This run uses the ASAP7 PDK with modified .lib files. The gates' delay, capacitance and power values were changed, so the results differ from those of the original ASAP7. The other PDK files (.lef, .gds, wire RC) are unchanged.

File: config.mk
export PLATFORM = asap7
export DESIGN_NAME = seq_detect_param
export DESIGN_NICKNAME = d
export VERILOG_FILES = /design/src/rtl/seq_detect_param.sv
export SDC_FILE = /design/constraint.sdc
export NUM_CORES = 1
export LEC_CHECK = 0
export BC_NLDM_LIB_FILES = /design/modified/asap7sc7p5t_AO_RVT_FF_nldm_211120.lib /design/modified/asap7sc7p5t_INVBUF_RVT_FF_nldm_220122.lib /design/modified/asap7sc7p5t_OA_RVT_FF_nldm_211120.lib /design/modified/asap7sc7p5t_SIMPLE_RVT_FF_nldm_211120.lib /design/modified/asap7sc7p5t_SEQ_RVT_FF_nldm_220123.lib
export BUFFER_PORTS_ARGS = -buffer_cell BUFx2_ASAP7_75t_R
export CELL_PAD_IN_SITES_DETAIL_PLACEMENT = 0
export CELL_PAD_IN_SITES_GLOBAL_PLACEMENT = 1
export CORE_UTILIZATION = 30
export CORNER = BC
export CTS_BUF_LIST = BUFx4_ASAP7_75t_R
export DETAILED_ROUTE_END_ITERATION = 7
export GPL_ROUTABILITY_DRIVEN = 0
export GPL_TIMING_DRIVEN = 0
export MAX_ROUTING_LAYER = M5
export PLACE_DENSITY = 0.58
export RECOVER_POWER = 25
export SYNTH_ARGS = -nofsm -noshare
export SYNTH_HDL_FRONTEND = slang
export SYNTH_SLANG_ARGS = --single-unit
File: constraint.sdc
# times in ps, capacitances in fF
create_clock -name clk -period 170 [get_ports clk]
set_input_delay 8.5 -clock clk [delete_from_list [all_inputs] [get_ports clk]]
set_output_delay 8.5 -clock clk [all_outputs]
set_load 5 [all_outputs]
File: src/rtl/seq_detect_param.sv
// Parametrised serial pattern detector: pulses w one cycle after each PATTERN match.
// Optional saturating match counter is built when MATCH_CNT_EN is defined.
module seq_detect_param #(
  parameter int unsigned       PAT_W   = 4,
  parameter logic [PAT_W-1:0]  PATTERN = 4'b1011,
  parameter int unsigned       CNT_W   = 8
) (
  input  logic             clk,
  input  logic             rst,
  input  logic             en,
  input  logic             a,
  input  logic             overlap,
  input  logic             clr,
  output logic             w
`ifdef MATCH_CNT_EN
  ,
  output logic [CNT_W-1:0] match_cnt
`endif
);

  localparam int unsigned HIST_W = PAT_W - 1;
  localparam int unsigned FILL_W = $clog2(PAT_W);
  localparam logic [FILL_W-1:0] FILL_MAX = FILL_W'(PAT_W - 1);

  if (PAT_W < 2 || PAT_W > 32 || CNT_W < 1) begin : g_bad_param
    $error("seq_detect_param: PAT_W must be 2..32 and CNT_W >= 1");
  end

  typedef enum logic {
    S_FILL  = 1'b0,
    S_ARMED = 1'b1
  } state_e;

  state_e              state_q, state_d;
  logic [HIST_W-1:0]   hist_q, hist_d;
  logic [FILL_W-1:0]   fill_q, fill_d;
  logic                w_q, w_d;
  logic [PAT_W-1:0]    win;
  logic                hit;

`ifdef MATCH_CNT_EN
  logic [CNT_W-1:0]    cnt_q, cnt_d;
`endif

  // Match window is the held history plus the bit being sampled now.
  assign win = {hist_q, a};
  assign hit = (state_q == S_ARMED) && (win == PATTERN);

  always_comb begin
    state_d = state_q;
    hist_d  = hist_q;
    fill_d  = fill_q;
    w_d     = 1'b0;
`ifdef MATCH_CNT_EN
    cnt_d   = cnt_q;
`endif
    if (clr) begin
      state_d = S_FILL;
      hist_d  = '0;
      fill_d  = '0;
`ifdef MATCH_CNT_EN
      cnt_d   = '0;
`endif
    end else if (en) begin
      w_d = hit;
      if (hit && !overlap) begin
        // Non-overlapping: the matched bits cannot seed the next match.
        state_d = S_FILL;
        hist_d  = '0;
        fill_d  = '0;
      end else begin
        hist_d  = win[PAT_W-2:0];
        fill_d  = (fill_q == FILL_MAX) ? FILL_MAX : fill_q + FILL_W'(1);
        state_d = (fill_d == FILL_MAX) ? S_ARMED : S_FILL;
      end
`ifdef MATCH_CNT_EN
      if (hit && (cnt_q != {CNT_W{1'b1}})) begin
        cnt_d = cnt_q + CNT_W'(1);
      end
`endif
    end
  end

  always_ff @(posedge clk or posedge rst) begin
    if (rst) begin
      state_q <= S_FILL;
      hist_q  <= '0;
      fill_q  <= '0;
      w_q     <= 1'b0;
    end else begin
      state_q <= state_d;
      hist_q  <= hist_d;
      fill_q  <= fill_d;
      w_q     <= w_d;
    end
  end

  assign w = w_q;

`ifdef MATCH_CNT_EN
  always_ff @(posedge clk or posedge rst) begin
    if (rst) begin
      cnt_q <= '0;
    end else begin
      cnt_q <= cnt_d;
    end
  end

  assign match_cnt = cnt_q;
`endif

endmodule

File: asap7_excerpts/config.mk
# Some lines of asap7/config.mk
# The design's config.mk overrides what is set with ?=.
export DONT_USE_CELLS          = *x1p*_ASAP7* *xp*_ASAP7*
export DONT_USE_CELLS          += SDF* ICG*
export IO_PLACER_H             ?= M4
export IO_PLACER_V             ?= M5
export MIN_ROUTING_LAYER       ?= M2
export MIN_CLK_ROUTING_LAYER   ?= M4
export MAX_ROUTING_LAYER       ?= M7
File: asap7_excerpts/tech.lef
# Some lines of asap7/lef/asap7_tech_1x_201209.lef
LAYER M1
  TYPE ROUTING ;
  DIRECTION VERTICAL ;
  PITCH 0.036 ;
  WIDTH 0.018 ;
END M1
LAYER M2
  TYPE ROUTING ;
  DIRECTION HORIZONTAL ;
  WIDTH 0.018 ;
  PITCH 0.045 0.036 ;
END M2
LAYER M3
  TYPE ROUTING ;
  DIRECTION VERTICAL ;
  PITCH 0.036 ;
  WIDTH 0.018 ;
END M3
LAYER M4
  TYPE ROUTING ;
  DIRECTION HORIZONTAL ;
  PITCH 0.048 ;
  WIDTH 0.024 ;
END M4
LAYER M5
  TYPE ROUTING ;
  DIRECTION VERTICAL ;
  PITCH 0.048 ;
  WIDTH 0.024 ;
END M5
LAYER M6
  TYPE ROUTING ;
  DIRECTION HORIZONTAL ;
  PITCH 0.064 ;
  WIDTH 0.032 ;
END M6
LAYER M7
  TYPE ROUTING ;
  DIRECTION VERTICAL ;
  PITCH 0.064 ;
  WIDTH 0.032 ;
  TYPE ROUTING ;
  DIRECTION VERTICAL ;
END M7
# Some lines of asap7/lef/asap7sc7p5t_28_R_1x_220121a.lef
SITE asap7sc7p5t
  CLASS CORE ;
  SIZE 0.054 BY 0.270 ;
END asap7sc7p5t
File: asap7_excerpts/setRC.tcl
# Some lines of asap7/setRC.tcl
# kohm/um and fF/um, for estimates until the routed wires are extracted.
set_layer_rc -layer M2 -resistance 4.62311E-02 -capacitance 1.84542E-01
set_layer_rc -layer M3 -resistance 3.63251E-02 -capacitance 1.53955E-01
set_layer_rc -layer M4 -resistance 2.03083E-02 -capacitance 1.89434E-01
set_layer_rc -layer M5 -resistance 1.93005E-02 -capacitance 1.71593E-01
set_layer_rc -layer M6 -resistance 1.18619E-02 -capacitance 1.76146E-01
set_layer_rc -layer M7 -resistance 1.25311E-02 -capacitance 1.47030E-01
set_wire_rc -signal -resistance 3.23151E-02 -capacitance 1.73323E-01
set_wire_rc -clock -resistance 5.13971E-02 -capacitance 1.44549E-01
File: asap7_excerpts/modified/cells.lib
/* modified .lib (not the original values) */
/* Excerpt of the modified library that the flow read. It holds, for a selection of cell families,
   the type with the most instances after synthesis of run 1. It also covers part of the worst setup
   path after layout of run 1. Delay tables are given for some arcs of that path, cut to the rows
   and columns near its slews and loads. Further tables are examples, with their first few index
   points only. All files have the units and conditions of the first. Other cells, attributes and
   tables are omitted. */
/* /design/modified/asap7sc7p5t_AO_RVT_FF_nldm_211120.lib (modified) */
library (asap7sc7p5t_AO_RVT_FF_nldm_211120) {
  delay_model : table_lookup;
  capacitive_load_unit (1,ff);
  leakage_power_unit : "1pW";
  time_unit : "1ps";
  voltage_unit : "1V";
  nom_voltage : 0.77;
  lu_table_template (delay_template_7x7_x1) {
    variable_1 : input_net_transition;
    variable_2 : total_output_net_capacitance;
  }
  power_lut_template (power_template_7x7_x1) {
    variable_1 : input_transition_time;
    variable_2 : total_output_net_capacitance;
  }
  cell (AO32x1_ASAP7_75t_R) {
    area : 0.11664;
    leakage_power () {
      value : 135.352;
    }
    pin (Y) {
      direction : output;
      function : "(A1 * A2 * A3) + (B1 * B2)";
      timing () {
        related_pin : "A1";
        timing_sense : positive_unate;
        timing_type : combinational;
        cell_rise (delay_template_7x7_x1) {
          index_1 ("5, 10");
          index_2 ("0.72, 1.44");
          values ( \
            "11.8487, 13.7396", \
            "12.8054, 14.6922" \
          );
        }
      }
      internal_power () {
        related_pin : "B2";
        when : "(!A1 * !A2 * !A3 * B1)";
        rise_power (power_template_7x7_x1) {
          index_1 ("5, 10");
          index_2 ("0.72, 1.44, 2.88");
          values ( \
            "0.131428, 0.13621, 0.141635", \
            "0.127688, 0.132135, 0.13752" \
          );
        }
      }
    }
    pin (A1) {
      direction : input;
      capacitance : 0.400272;
    }
    pin (A2) {
      direction : input;
      capacitance : 0.338211;
    }
    pin (A3) {
      direction : input;
      capacitance : 0.372563;
    }
    pin (B1) {
      direction : input;
      capacitance : 0.349854;
    }
    pin (B2) {
      direction : input;
      capacitance : 0.319024;
    }
  }
}
/* /design/modified/asap7sc7p5t_INVBUF_RVT_FF_nldm_220122.lib (modified) */
library (asap7sc7p5t_INVBUF_RVT_FF_nldm_211120) {
  lu_table_template (delay_template_7x7_x1) {
    variable_1 : input_net_transition;
    variable_2 : total_output_net_capacitance;
  }
  power_lut_template (power_template_7x7_x1) {
    variable_1 : input_transition_time;
    variable_2 : total_output_net_capacitance;
  }
  cell (BUFx2_ASAP7_75t_R) {
    area : 0.0729;
    leakage_power () {
      value : 120.03;
    }
    pin (Y) {
      direction : output;
      function : "A";
      internal_power () {
        related_pin : "A";
        rise_power (power_template_7x7_x1) {
          index_1 ("5, 10, 20");
          index_2 ("1.44, 2.88");
          values ( \
            "0.335707, 0.351028", \
            "0.325659, 0.338999", \
            "0.317127, 0.326447" \
          );
        }
      }
    }
    pin (A) {
      direction : input;
      capacitance : 0.55396;
    }
  }
  cell (BUFx6f_ASAP7_75t_R) {
    area : 0.1458;
    pin (Y) {
      direction : output;
      function : "A";
      timing () {
        related_pin : "A";
        timing_sense : positive_unate;
        timing_type : combinational;
        cell_fall (delay_template_7x7_x1) {
          index_1 ("5, 10, 20");
          index_2 ("2.88, 5.76, 11.52");
          values ( \
            "11.4289, 13.0271, 15.713", \
            "13.0978, 14.6844, 17.3901", \
            "16.1118, 17.723, 20.3791" \
          );
        }
      }
    }
    pin (A) {
      direction : input;
      capacitance : 1.27983;
    }
  }
  cell (INVx1_ASAP7_75t_R) {
    area : 0.04374;
    leakage_power () {
      value : 31.6377;
    }
    pin (Y) {
      direction : output;
      function : "!A";
      timing () {
        related_pin : "A";
        timing_sense : negative_unate;
        timing_type : combinational;
        cell_rise (delay_template_7x7_x1) {
          index_1 ("5, 10");
          index_2 ("0.72, 1.44");
          values ( \
            "6.02323, 8.31348", \
            "7.73729, 10.2637" \
          );
        }
      }
    }
    pin (A) {
      direction : input;
      capacitance : 0.663205;
    }
  }
}
/* /design/modified/asap7sc7p5t_OA_RVT_FF_nldm_211120.lib (modified) */
library (asap7sc7p5t_OA_RVT_FF_nldm_211120) {
  lu_table_template (delay_template_7x7_x1) {
    variable_1 : input_net_transition;
    variable_2 : total_output_net_capacitance;
  }
  cell (OA211x2_ASAP7_75t_R) {
    area : 0.11664;
    leakage_power () {
      value : 98.883;
    }
    pin (Y) {
      direction : output;
      function : "(A1 * B * C) + (A2 * B * C)";
      timing () {
        related_pin : "A2";
        timing_sense : positive_unate;
        timing_type : combinational;
        cell_fall (delay_template_7x7_x1) {
          index_1 ("10, 20, 40");
          index_2 ("1.44, 2.88");
          values ( \
            "28.9757, 32.4026", \
            "32.7385, 36.1658", \
            "39.6734, 43.0726" \
          );
        }
      }
    }
    pin (A1) {
      direction : input;
      capacitance : 0.405875;
    }
    pin (A2) {
      direction : input;
      capacitance : 0.427814;
    }
    pin (B) {
      direction : input;
      capacitance : 0.327763;
    }
    pin (C) {
      direction : input;
      capacitance : 0.335446;
    }
  }
}
/* /design/modified/asap7sc7p5t_SIMPLE_RVT_FF_nldm_211120.lib (modified) */
library (asap7sc7p5t_SIMPLE_RVT_FF_nldm_250407) {
  lu_table_template (delay_template_7x7) {
    variable_1 : input_net_transition;
    variable_2 : total_output_net_capacitance;
  }
  cell (AND3x1_ASAP7_75t_R) {
    area : 0.08748;
    cell_leakage_power : 61.903;
    leakage_power () {
      value : 61.903;
    }
    pin (Y) {
      direction : output;
      function : "(A * B * C)";
      timing () {
        related_pin : "A";
        timing_sense : positive_unate;
        timing_type : combinational;
        cell_rise (delay_template_7x7) {
          index_1 ("5, 10");
          index_2 ("0.72, 1.44");
          values ( \
            "12.8275, 14.9123", \
            "13.8502, 15.9234" \
          );
        }
      }
    }
    pin (A) {
      direction : input;
      capacitance : 0.594523;
    }
    pin (B) {
      direction : input;
      capacitance : 0.557327;
    }
    pin (C) {
      direction : input;
      capacitance : 0.587329;
    }
  }
  cell (NAND2x1_ASAP7_75t_R) {
    area : 0.08748;
    cell_leakage_power : 78.8646;
    leakage_power () {
      value : 78.8646;
    }
    pin (Y) {
      direction : output;
      function : "(!A) + (!B)";
      timing () {
        related_pin : "A";
        timing_sense : negative_unate;
        timing_type : combinational;
        cell_rise (delay_template_7x7) {
          index_1 ("5, 10");
          index_2 ("0.72, 1.44");
          values ( \
            "5.58356, 7.02518", \
            "6.76367, 8.2139" \
          );
        }
      }
    }
    pin (A) {
      direction : input;
      capacitance : 0.863184;
    }
    pin (B) {
      direction : input;
      capacitance : 0.86444;
    }
  }
  cell (NOR2x1_ASAP7_75t_R) {
    area : 0.08748;
    cell_leakage_power : 78.9014;
    leakage_power () {
      value : 78.9014;
    }
    pin (Y) {
      direction : output;
      function : "(!A * !B)";
      timing () {
        related_pin : "A";
        timing_sense : negative_unate;
        timing_type : combinational;
        cell_rise (delay_template_7x7) {
          index_1 ("5, 10");
          index_2 ("0.72, 1.44");
          values ( \
            "8.23732, 10.5307", \
            "9.71692, 12.0835" \
          );
        }
      }
    }
    pin (A) {
      direction : input;
      capacitance : 0.740819;
    }
    pin (B) {
      direction : input;
      capacitance : 0.750849;
    }
  }
  cell (OR4x1_ASAP7_75t_R) {
    area : 0.10206;
    cell_leakage_power : 101.752;
    leakage_power () {
      value : 101.752;
    }
    pin (Y) {
      direction : output;
      function : "(A) + (B) + (C) + (D)";
      timing () {
        related_pin : "D";
        timing_sense : positive_unate;
        timing_type : combinational;
        cell_fall (delay_template_7x7) {
          index_1 ("5, 10");
          index_2 ("1.44, 2.88");
          values ( \
            "32.8919, 38.352", \
            "33.8117, 39.266" \
          );
        }
      }
    }
    pin (A) {
      direction : input;
      capacitance : 0.459851;
    }
    pin (B) {
      direction : input;
      capacitance : 0.429551;
    }
    pin (C) {
      direction : input;
      capacitance : 0.428634;
    }
    pin (D) {
      direction : input;
      capacitance : 0.44131;
    }
  }
  cell (TIEHIx1_ASAP7_75t_R) {
    area : 0.04374;
    cell_leakage_power : 0.89944;
    leakage_power () {
      value : 0.89944;
    }
    pin (H) {
      direction : output;
      function : "1";
    }
  }
}
/* /design/modified/asap7sc7p5t_SEQ_RVT_FF_nldm_220123.lib (modified) */
library (asap7sc7p5t_SEQ_RVT_FF_nldm_220123) {
  lu_table_template (delay_template_7x7) {
    variable_1 : input_net_transition;
    variable_2 : total_output_net_capacitance;
  }
  power_lut_template (passive_power_template_7x1) {
    variable_1 : input_transition_time;
  }
  cell (DFFASRHQNx1_ASAP7_75t_R) {
    area : 0.37908;
    leakage_power () {
      value : 200.205;
    }
    pin (QN) {
      direction : output;
      function : "IQN";
      timing () {
        related_pin : "CLK";
        timing_sense : non_unate;
        timing_type : rising_edge;
        cell_fall (delay_template_7x7) {
          index_1 ("5, 10");
          index_2 ("1.44, 2.88, 5.76");
          values ( \
            "29.5217, 34.1323, 41.1646", \
            "30.6439, 35.255, 42.2852" \
          );
        }
      }
    }
    pin (CLK) {
      direction : input;
      capacitance : 0.39749;
      internal_power () {
        when : "(!D * !RESETN * !SETN * !QN)";
        rise_power (passive_power_template_7x1) {
          index_1 ("5, 10, 20");
          values ( \
            "0.30105, 0.296694, 0.292475" \
          );
        }
      }
    }
    pin (D) {
      direction : input;
      capacitance : 0.492509;
    }
    pin (RESETN) {
      direction : input;
      capacitance : 0.634298;
    }
    pin (SETN) {
      direction : input;
      capacitance : 0.919923;
    }
    ff (IQN,IQNN) {
      clear : "!SETN";
      clocked_on : "CLK";
      next_state : "!D";
      preset : "!RESETN";
    }
  }
}
# results with the modified .lib
* Word-level counts from Yosys, hierarchy flattened
Cells that the tools add are included.
** Operators by class
- Add/sub/neg operators :: 1
- $mul :: 0
- Divide/modulo/power cells :: 0
- Magnitude comparators :: 0
- Equality and inequality tests :: 3
- Shift operators :: 0
- Multiplexer cells :: 13
- Bitwise operators :: 0
- Reduce and logical (&&, ||, !) cells :: 4
** Operators by type and width (number)
- $mux 3 :: 3
- $mux 2 :: 4
- $mux 1 :: 6
- $eq 2x2->1 const B :: 2
- $eq 4x4->1 const B :: 1
- $add 2x1->2 const B :: 1
- $logic_and 1x1->1 :: 2
- $reduce_bool 2->1 :: 1
- $logic_not 1->1 :: 1
** Storage, ports and cells
- Register bits :: 7
- Latch bits :: 0
- Bits in writable memories :: 0
- Bits in read-only memories :: 0
- Output and inout bits :: 1
- Word-level logic and storage cells :: 25
- Memories :: 0

* Logic depth before layout (Yosys ltp)
Gate-level depths: netlist of run 1.
- Depth in word-level cells :: 7
- Mapped depth :: 4

* Worst setup path after synthesis of run 1
OpenSTA, ideal clock, no wires.
- Path kind :: register -> register
- Start point :: register state_q
- End point :: register fill_q[1]
- Library setup time :: 3.4 ps
- Arrival time :: 133.1 ps
- Path slack :: 33.5 ps
- Stages on the path, launching flop included :: 5
- Path buffers :: 1
- Path through :: DFFASRHQNx1 -> OR3x1 -> OR4x1 -> OA211x2 -> BUFx6f
** On the way
- Longest elaborated chain between the ends :: 5
** RTL lines
- start, declared :: line 34 : state_e state_q, state_d;
- start signal, assigned :: line 91 : state_q <= state_d;
- $logic_and 1x1->1 :: line 47 : assign hit = (state_q == S_ARMED) && (win == PATTERN);
- $logic_and 1x1->1 :: line 66 : if (hit && !overlap) begin
- $mux 2 :: line 66
- $mux 2 :: line 64 : end else if (en) begin
- $mux 2 :: line 57 : if (clr) begin
- end signal, assigned :: line 93 : fill_q <= fill_d;
- end, declared :: line 36 : logic [FILL_W-1:0] fill_q, fill_d;
Every way passes these cells. The select of a mux whose other input is x is not followed.
A chain may end at the register's enable or synchronous reset.

* Final worst setup path of run 1
Ends and elaborated chain as after synthesis.

* Cells and area after synthesis of run 1, for the excerpt's cell types
** Cells by type
- INVx1 :: number 8, area 0.350 µm²
- DFFASRHQNx1 :: number 7, area 2.654 µm²
- BUFx2 :: number 5, area 0.364 µm²
- AO32x1 :: number 4, area 0.467 µm²
- OA211x2 :: number 3, area 0.350 µm²
- AND3x1 :: number 2, area 0.175 µm²
- NOR2x1 :: number 2, area 0.175 µm²
- BUFx6f :: number 1, area 0.146 µm²
- OR4x1 :: number 1, area 0.102 µm²
- NAND2x1 :: number 1, area 0.087 µm²
- TIEHIx1 :: number 1, area 0.044 µm²
- other types (5) :: number 5, area 0.467 µm²
- total :: number 40, area 5.380 µm²

* Cell delays on the worst setup path of the routed design of run 1
With extracted wires. A load is pins plus wire; the timer also models wire resistance, so a delay can differ from the table's value at that load.
** Start of the path
- Path kind :: register -> register
- Clock arrival at the launching flip-flop :: 33.2 ps
** Arcs
- DFFASRHQNx1 :: arc CLK -> QN, edge in and out rise -> fall, input wire delay 0.0 ps, input slew 8.8 ps, load 2.39 fF, arc delay 33.2 ps
- OR3x1 :: arc B -> Y, edge in and out fall -> fall, input wire delay 0.5 ps, input slew 18.3 ps, load 0.65 fF, arc delay 25.3 ps
- OR4x1 :: arc D -> Y, edge in and out fall -> fall, input wire delay 0.1 ps, input slew 9.4 ps, load 2.69 fF, arc delay 38.3 ps
- OA211x2 :: arc A2 -> Y, edge in and out fall -> fall, input wire delay 0.3 ps, input slew 23.5 ps, load 1.33 fF, arc delay 33.7 ps
- BUFx6f :: arc A -> Y, edge in and out fall -> fall, input wire delay 0.1 ps, input slew 13.2 ps, load 0.52 fF, arc delay 12.8 ps
** At the end point
- Arrival time :: 177.4 ps
- Data required time :: 201.3 ps
- Path slack :: 23.9 ps

# results with the modified .lib
==> reports/qor.txt, run 1 <==
status = complete, no violations
TritonCTS clock tree = built
Worst slew margin = 87.04%
post-synthesis adder-cell area fraction = 0%
worst slew pin tran = 41.48 ps
Internal = 135.3 uW
clock slew at reported path FFs = 9 ps
GR Overflow Total = 0
Yosys reg bits = 7
Flop pwr share = 23.9%
core area = 16.84 um^2
DR WL/cell = 1.034 um
final std cells w/o fill = 88
Clock Power Share = 62.1%
critical setup path kind = reg2reg
post-synthesis simple-gate area fraction = 15.45%
CP max FO = 5
type of the worst min-delay path = in2async
critical path, cell by cell = OR3x1, OR4x1, OA211x2, BUFx6f
largest net degree at the start of global routing = 10
total CTS buffers = 3
synthesized area per cell = 0.1345 um^2
Final setup viols = 0
DPL Wire Length = 70.30 um
R2R cell count = 4
leak pwr = 3.876 nW
Max VDD drop = 3614 uV
sequential fraction of the synthesis area = 49.32%
reg2reg start = state_q
cts repair resizes = 0
Worst EP arrival = 177 ps
first-pass GRT wire length = 159 um
Mapped Cells = 40
Worst Setup Start Kind = flop
total clock sinks = 7
Slowest-stage cell, CP = OR4x1
largest family of logic cells by synthesized area = buffers and inverters
RSZ-0062 raised after global routing = false
fin nets = 65
die height = 6.234 um
crit path capture type = flop
maximum clock path buffer count = 2
CP peak stage delay = 38 ps
distinct cell type count of the synthesized netlist = 16
DRC Markers = 0
routed vias = 413
Pwr Total = 166.6 uW
setup TNS = 0 ps
DP Worst Slack = 24.92 ps
clk_skew = 0.9612 ps
P&R area growth vs syn = 39.57%
post-synth top area share = 49.32%
Max Fclk = 6846 MHz
P per Cell Area = 22190 nW/um^2
final instance area = 7.509 um^2
fin. max-slew vios = 0
combinational share of power = 14.0%
DR iter-0 viols = 0
drt pass-1 iters = 1
die area = 38.86 um^2
Final Hold Fails = 0
Die X = 6.234 um
final WL = 91 um
antenna-violating nets left = 0
Max-Cap Viols = 0
Worst Path Required = 201 ps
ant diodes = 0
r2r setup slk = 24 ps
vias in the first global route = 396
overall routing resource usage = 4.757%
DR vias/cell = 4.693
Row Count = 15
top post-synthesis cells by area = DFFASRHQNx1 (49%), AO32x1 (8.7%), BUFx2 (6.8%), INVx1 (6.5%), OA211x2 (6.5%)
CTS H-tree lvls = 1
xor-xnor portion of the synthesized cell area = 0%
cell count after placement = 82
compound-cell area share of the yosys netlist = 16.80%
Cell Area, Placed = 6.955 um^2
Final WS setup = 23.94 ps
Top-Level Pins = 7
reg2reg end = fill_q[1]
worst skew pair latency = 33 ps
sw frac = 18.83%
Root Driver = BUFx4
Starting Density = 31.95%
post-synthesis cell area = 5.380 um^2
net switching power figure = 31.38 uW
number of port buffers = 6
synth warn = 1
crit path time final = 146.1 ps
share of cells above drive strength 1 = 39.66%
period utilization = 85.92%
post-synth top area cell = DFFASRHQNx1
[layer usage]
layer  global-route usage, %  routed length (um)  share of wire [%]  up-vias
M1                         -                   -                  -      159
M2                     7.482                  35                 38      223
M3                     6.106                  40                 44       23
M4                     1.622                   8                8.8        8
M5                     3.088                   6                6.6        0
M6                         -                   0                  0        0
M7                         -                   0                  0        -
[placed cells by master, fill, tap and decap left out, drive strengths merged]
cell type and n:
AND3 2, INV 9, DFFASRHQN 7, AND2 1, OR3 1, NAND2 1
BUF 18, OA211 3, NOR2 2, AND5 1, AO21 1, OR4 1
AO32 4, TIEHI 7
[synthesized netlist by cell type]
cell type    count
INVx4            1
DFFASRHQNx1      7
NOR2x1           2
OA211x2          3
AO32x1           4
BUFx6f           1
AND2x2           1
NAND2x1          1
TIEHIx1          1
INVx1            8
BUFx2            5
OR3x1            1
AND5x1           1
AND3x1           2
AO21x1           1
OR4x1            1
[flip-flops by register name, summed over array words and instances (netlist names)]
name,cells
fill_q,2
w,1
hist_q,3
state_q,1
[stage by stage]
stage,hold slack [ps],util (%)
global placement,22.77,41.30
global route,3.214,44.59
floorplan,10.62,-
finish,0.08641,44.59
detailed placement,22.98,41.30
CTS,1.414,44.59
[timing repair]
action | 4_1_cts | 5_1_grt
setup buffers | 0 | 0
hold buffers | 2 | 0
hold endpoints to repair | 8 | 0
[cells by family (layout without fill, tap and decap cells)]
logic type             count (synthesis)  after routing
AOI/OAI and AO/OA                      8              8
buffers and inverters                 15             27
DFF                                    7              7
other                                  1              7
and+or+nand+nor                        9              9
[power groups by stage]
| stage | Sequential (mW) | Combinational, mW | Clock (mW) |
|---|---|---|---|
| 5_1_grt | 0.0400 | 0.0247 | 0.107 |
| 2_1_floorplan | 0.0401 | 0.0162 | 0 |
| 3_5_place_dp | 0.0404 | 0.0220 | 0 |
| 3_3_place_gp | 0.0403 | 0.0217 | 0 |
| 4_1_cts | 0.0398 | 0.0234 | 0.104 |
| 6_report | 0.0398 | 0.0234 | 0.103 |
[worst max-delay path by stage]
stage | to | slack, ps | startpoint
CTS | fill_q[1] | 24 | state_q
global route | fill_q[1] | 21 | state_q
global placement | fill_q[1] | 27 | state_q
finish | fill_q[1] | 24 | state_q
detailed placement | fill_q[1] | 25 | hist_q[2]
floorplan | fill_q[1] | 34 | state_q
[critical path: cells and delay by family, from the launching register on]
kind / cells / cell delay [ps]
simple gates: 2 / 64
flops: 1 / 33
compound gates: 1 / 34
buf+inv: 1 / 13
[layout make-up]
| class | count | area [um^2] |
|---|---|---|
| Fill cell | 86 | 9.331 |
| Sequential cell | 7 | 2.654 |
| Multi-Input combinational cell | 17 | 1.735 |
| Tap cell | 30 | 0.8748 |
| Timing Repair Buffer | 8 | 0.5832 |
| Buffer | 6 | 0.5103 |
| Inverter | 9 | 0.4374 |
| Clock buffer | 4 | 0.4082 |
| Tie cell | 7 | 0.3062 |
No activity file was read; power rests on OpenSTA's default activity.
==> run 2: changes to the inputs <==
GPL_TIMING_DRIVEN = unset   (was 0)
# results with the modified .lib
==> run 2 against run 1 <==
Effect of this change:
- worst hold slack improved by 0.16 ps
- critical endpoint unchanged
- die area did not move
- sequential power barely moved
- critical path type unchanged
- sequential cell count did not move
- utilization fell by 1.7 points
- highest routed layer unchanged
- cell count fell by 3.4%
==> reports/qor.txt, run 2 (synthesized netlist as in run 1, its figures left out) <==
CP peak stage delay = 38 ps
P per Cell Area = 22580 nW/um^2
vias in the first global route = 363
Seq. cell area = 2.654 um^2
Top-Level Pins = 7
total CTS buffers = 3
Row Count = 15
Final WS setup = 38.35 ps
overall routing resource usage = 4.229%
leak pwr = 3.451 nW
Slowest-stage cell, CP = OR4x1
Worst slew margin = 87.03%
Die X = 6.234 um
core area = 16.84 um^2
antenna-violating nets left = 0
CP max FO = 5
die area = 38.86 um^2
CTS H-tree lvls = 1
Fillers = 100
crit path time final = 131.6 ps
r2r setup slk = 38 ps
DR iter-0 viols = 5
status = complete, no violations
setup TNS = 0 ps
DR WL M3 = 39 um
period utilization = 77.44%
cts repair resizes = 0
critical setup path kind = reg2reg
GR Overflow Total = 0
top flop regs = hist_q: 3 flops, fill_q: 2 flops
Worst Path Required = 199 ps
DPL Wire Length = 66.30 um
max FFs per register = 3
Max Fclk = 7596 MHz
DR vias/cell = 4.388
DR WL/cell = 1.024 um
number of port buffers = 6
P&R area growth vs syn = 34.15%
maximum clock path buffer count = 2
M2 wire length = 32 um
drt pass-1 iters = 2
Final setup viols = 0
crit path capture type = flop
share of cells above drive strength 1 = 36.36%
critical path, cell by cell = OR3x1, OR4x1, OA211x2
largest net degree at the start of global routing = 10
RSZ-0062 raised after global routing = false
die height = 6.234 um
total clock sinks = 7
ant diodes = 0
first-pass GRT wire length = 140 um
fin. max-slew vios = 0
Max VDD drop = 4271 uV
DP Worst Slack = 39.09 ps
Multi-input gate area = 1.735 um^2
final hold slack = 0.2488 ps
clk_skew = 0.6358 ps
most frequent cells in the layout = BUFx2 (11), INVx1 (8), DFFASRHQNx1 (7), TIEHIx1 (7)
WL M4 = 10 um
Starting Density = 31.95%
most common cell after layout, fill and taps aside = BUFx2
worst slew pin tran = 41.50 ps
worst skew pair latency = 33 ps
routed vias = 373
fin nets = 62
cell count after placement = 76
Largest Register = hist_q
Root Driver = BUFx4
TritonCTS clock tree = built
final std cells w/o fill = 85
type of the worst min-delay path = in2async
Final Hold Fails = 0
DRC Markers = 0
Worst Setup Start Kind = flop
Worst EP arrival = 161 ps
post-CTS setup buffer count = 0
Max-Cap Viols = 0
clock slew at reported path FFs = 8 ps
final WL = 87 um
## run 2: area by class of cell
cell class	instances	share of cell area, %
Inverter	9	6.061
Sequential cell	7	36.77
Clock buffer	4	5.657
Tie cell	7	4.242
Timing Repair Buffer	11	11.11
Multi-Input combinational cell	17	24.04
Tap cell	30	12.12
## run 2: final timing paths
path | startpoint | end | depth (start not counted)
setup / recovery | state_q | fill_q[1] | 3
hold / removal | rst | state_q | 3
setup reg to reg | state_q | fill_q[1] | 3
hold reg to reg | hist_q[1] | w | 1
max in group asynchronous | rst | hist_q[0] | 3
min in group clk | a | w | 3
## run 2: per-stage QoR
step / total power, mW / cell area (um^2) / util [%]
floorplan: 0.05629 / 5.642 / -
global placement: 0.05676 / 6.444 / 38.27
detailed placement: 0.05685 / 6.444 / 38.27
CTS: 0.1643 / 7.217 / 42.86
global route: 0.1675 / 7.217 / 42.86
finish: 0.1630 / 7.217 / 42.86
## run 2: timing repair
action / CTS / global route
endpoints found under the hold margin: 11 / 0
endpoints found under the setup margin: 0 / 0
hold buffers: 5 / 0
## run 2: layer usage
metal / vias up / global-route usage, % / share of wire (%)
M7: - / - / 0
M6: 0 / - / 0
M5: 0 / 2.732 / 5.7
M4: 8 / 2.317 / 11
M3: 20 / 5.841 / 45
M2: 192 / 5.380 / 37
M1: 153 / - / -
## run 2: critical path: cells and delay by family, from the launching register on
family | cells | cell delay [ps]
AND/OR/NAND/NOR | 2 | 62
flip-flops | 1 | 33
AO/OA/AOI/OAI | 1 | 32
## run 2: report_power, final
part           switching [mW]  internal (mW)  total [mW]
clock                  0.0205         0.0828       0.103
sequential            0.00153         0.0382      0.0397
combinational         0.00863         0.0114      0.0200
==> run 3: changes to the inputs <==
clock period = 131 ps   (was 170 ps; I/O delays follow)
# results with the modified .lib
==> run 3 against run 2 <==
Effect of this change:
- sequential power up 29%
- sequential share of layout area shrank 0.80 points
- power rose by 31%
- register-to-register slack got worse by 33 ps
- cell count increased by 2.4%
- fmax is 4.7% higher
- clock-buffer cell count stayed put
- critical endpoint unchanged
- design area increased by 2.2%
- via count grew 4.3%
- combinational power up 41%
- largest cell class unchanged
==> reports/qor.txt, run 3 (synthesized netlist as in run 1, its figures left out) <==
worst skew pair latency = 33 ps
setup TNS = 0 ps
final WL = 88 um
reg2reg start = state_q
most frequent cells in the layout = BUFx2 (12), INVx1 (8), DFFASRHQNx1 (7), TIEHIx1 (7)
DR WL M3 = 41 um
clk_skew = 0.8353 ps
RSZ-0062 raised after global routing = false
share of cells above drive strength 1 = 38.60%
cell count after placement = 77
DR iter-0 viols = 3
maximum clock path buffer count = 2
Slowest-stage cell, CP = OR4x1
clock slew at reported path FFs = 8 ps
type of the worst min-delay path = in2reg
GR Overflow Total = 0
drt pass-1 iters = 2
final std cells w/o fill = 87
Largest Register = hist_q
Worst slew margin = 86.89%
Fillers = 93
ant diodes = 0
CP peak stage delay = 35 ps
Starting Density = 31.95%
most common cell after layout, fill and taps aside = BUFx2
die area = 38.86 um^2
first-pass GRT wire length = 145 um
critical setup path kind = reg2reg
Seq. cell area = 2.654 um^2
core area = 16.84 um^2
r2r setup slk = 5 ps
Max Fclk = 7951 MHz
cts repair resizes = 0
top flop regs = hist_q: 3 flops, fill_q: 2 flops
number of port buffers = 6
CTS H-tree lvls = 1
die height = 6.234 um
Pwr Total = 213.6 uW
Final setup viols = 0
final instance area = 7.377 um^2
Max-Cap Viols = 0
Root Driver = BUFx4
Worst Path Required = 160 ps
routed vias = 389
Hold Crit Start = a
TritonCTS clock tree = built
total clock sinks = 7
vias in the first global route = 389
overall routing resource usage = 4.333%
DPL Wire Length = 70.50 um
Row Count = 15
fin nets = 64
P per Cell Area = 28950 nW/um^2
Max VDD drop = 4512 uV
period utilization = 96.01%
total CTS buffers = 3
worst slew pin tran = 41.96 ps
WHS Path Cells = 3
Worst EP arrival = 155 ps
DR WL/cell = 1.011 um
CP max FO = 5
leak pwr = 3.670 nW
Final Hold Fails = 0
crit path capture type = flop
status = complete, no violations
crit path time final = 125.8 ps
Cell Area, Placed = 6.532 um^2
fin. max-slew vios = 0
P&R area growth vs syn = 37.13%
DR vias/cell = 4.471
largest net degree at the start of global routing = 10
M2 wire length = 34 um
Top-Level Pins = 7
WL M4 = 7 um
Worst Setup Start Kind = flop
antenna-violating nets left = 0
critical path, cell by cell = OR3x1, OR4x1, OA211x2
DRC Markers = 0
Die X = 6.234 um
max FFs per register = 3
worst hold endpoint = w
R2R cell count = 3
Multi-input gate area = 1.735 um^2
reg2reg end = fill_q[1]
run 3: worst max-delay path, delay by kind of cell, from the launching register on:
kind,cells,cell delay (ps)
flip-flops,1,33
AND/OR/NAND/NOR,2,59
AO/OA/AOI/OAI,1,30
run 3: worst max path at each step:
| stage | startpoint | endpoint | slack, ps | cells past startpoint |
|---|---|---|---|---|
| 2_1_floorplan | state_q | fill_q[1] | -2 | 4 |
| 3_3_place_gp | state_q | fill_q[1] | 7 | 3 |
| 3_5_place_dp | state_q | fill_q[1] | 6 | 3 |
| 4_1_cts | state_q | fill_q[1] | 5 | 3 |
| 5_1_grt | state_q | fill_q[1] | 3 | 3 |
| 6_report | state_q | fill_q[1] | 5 | 3 |
run 3: per-layer routing:
layer  up-vias  share of wire [%]  global-route usage [%]
M7           -                  0                       -
M6           0                  0                       -
M5           0                4.5                   2.732
M4           6                8.0                   1.738
M3          15                 47                   6.106
M2         211                 39                   6.000
M1         157                  -                       -
run 3: layout make-up:
type                       instances  share of cell area (%)
clock buffer                       4                   5.534
tie                                7                   4.150
sequential                         7                   35.97
multi-input combinational         17                   23.52
tap                               30                   11.86
timing repair buffer              13                   13.04
inverter                           9                   5.929
run 3: power breakdown:
group	total (mW)	internal, mW	leakage (nW)	switching [mW]
combinational	0.0283	0.0166	2.48	0.0117
clock	0.134	0.107	0.420	0.0264
sequential	0.0514	0.0495	0.765	0.00185
total	0.214	0.174	3.67	0.0400
run 3: timing repair:
item / in CTS / in global routing
endpoints found under the hold margin: 12 / 0
setup buffers: 0 / 0
hold buffers: 6 / 0
run 3: through the flow:
step | utilization [%] | hold WS [ps] | setup WS [ps]
finish | 43.81 | 1.598 | 5.223
global route | 43.81 | 1.184 | 3.000
CTS | 43.81 | 1.430 | 5.489
detailed placement | 38.79 | 21.44 | 6.192
global placement | 38.79 | 20.87 | 7.313
floorplan | - | 8.674 | -2.296
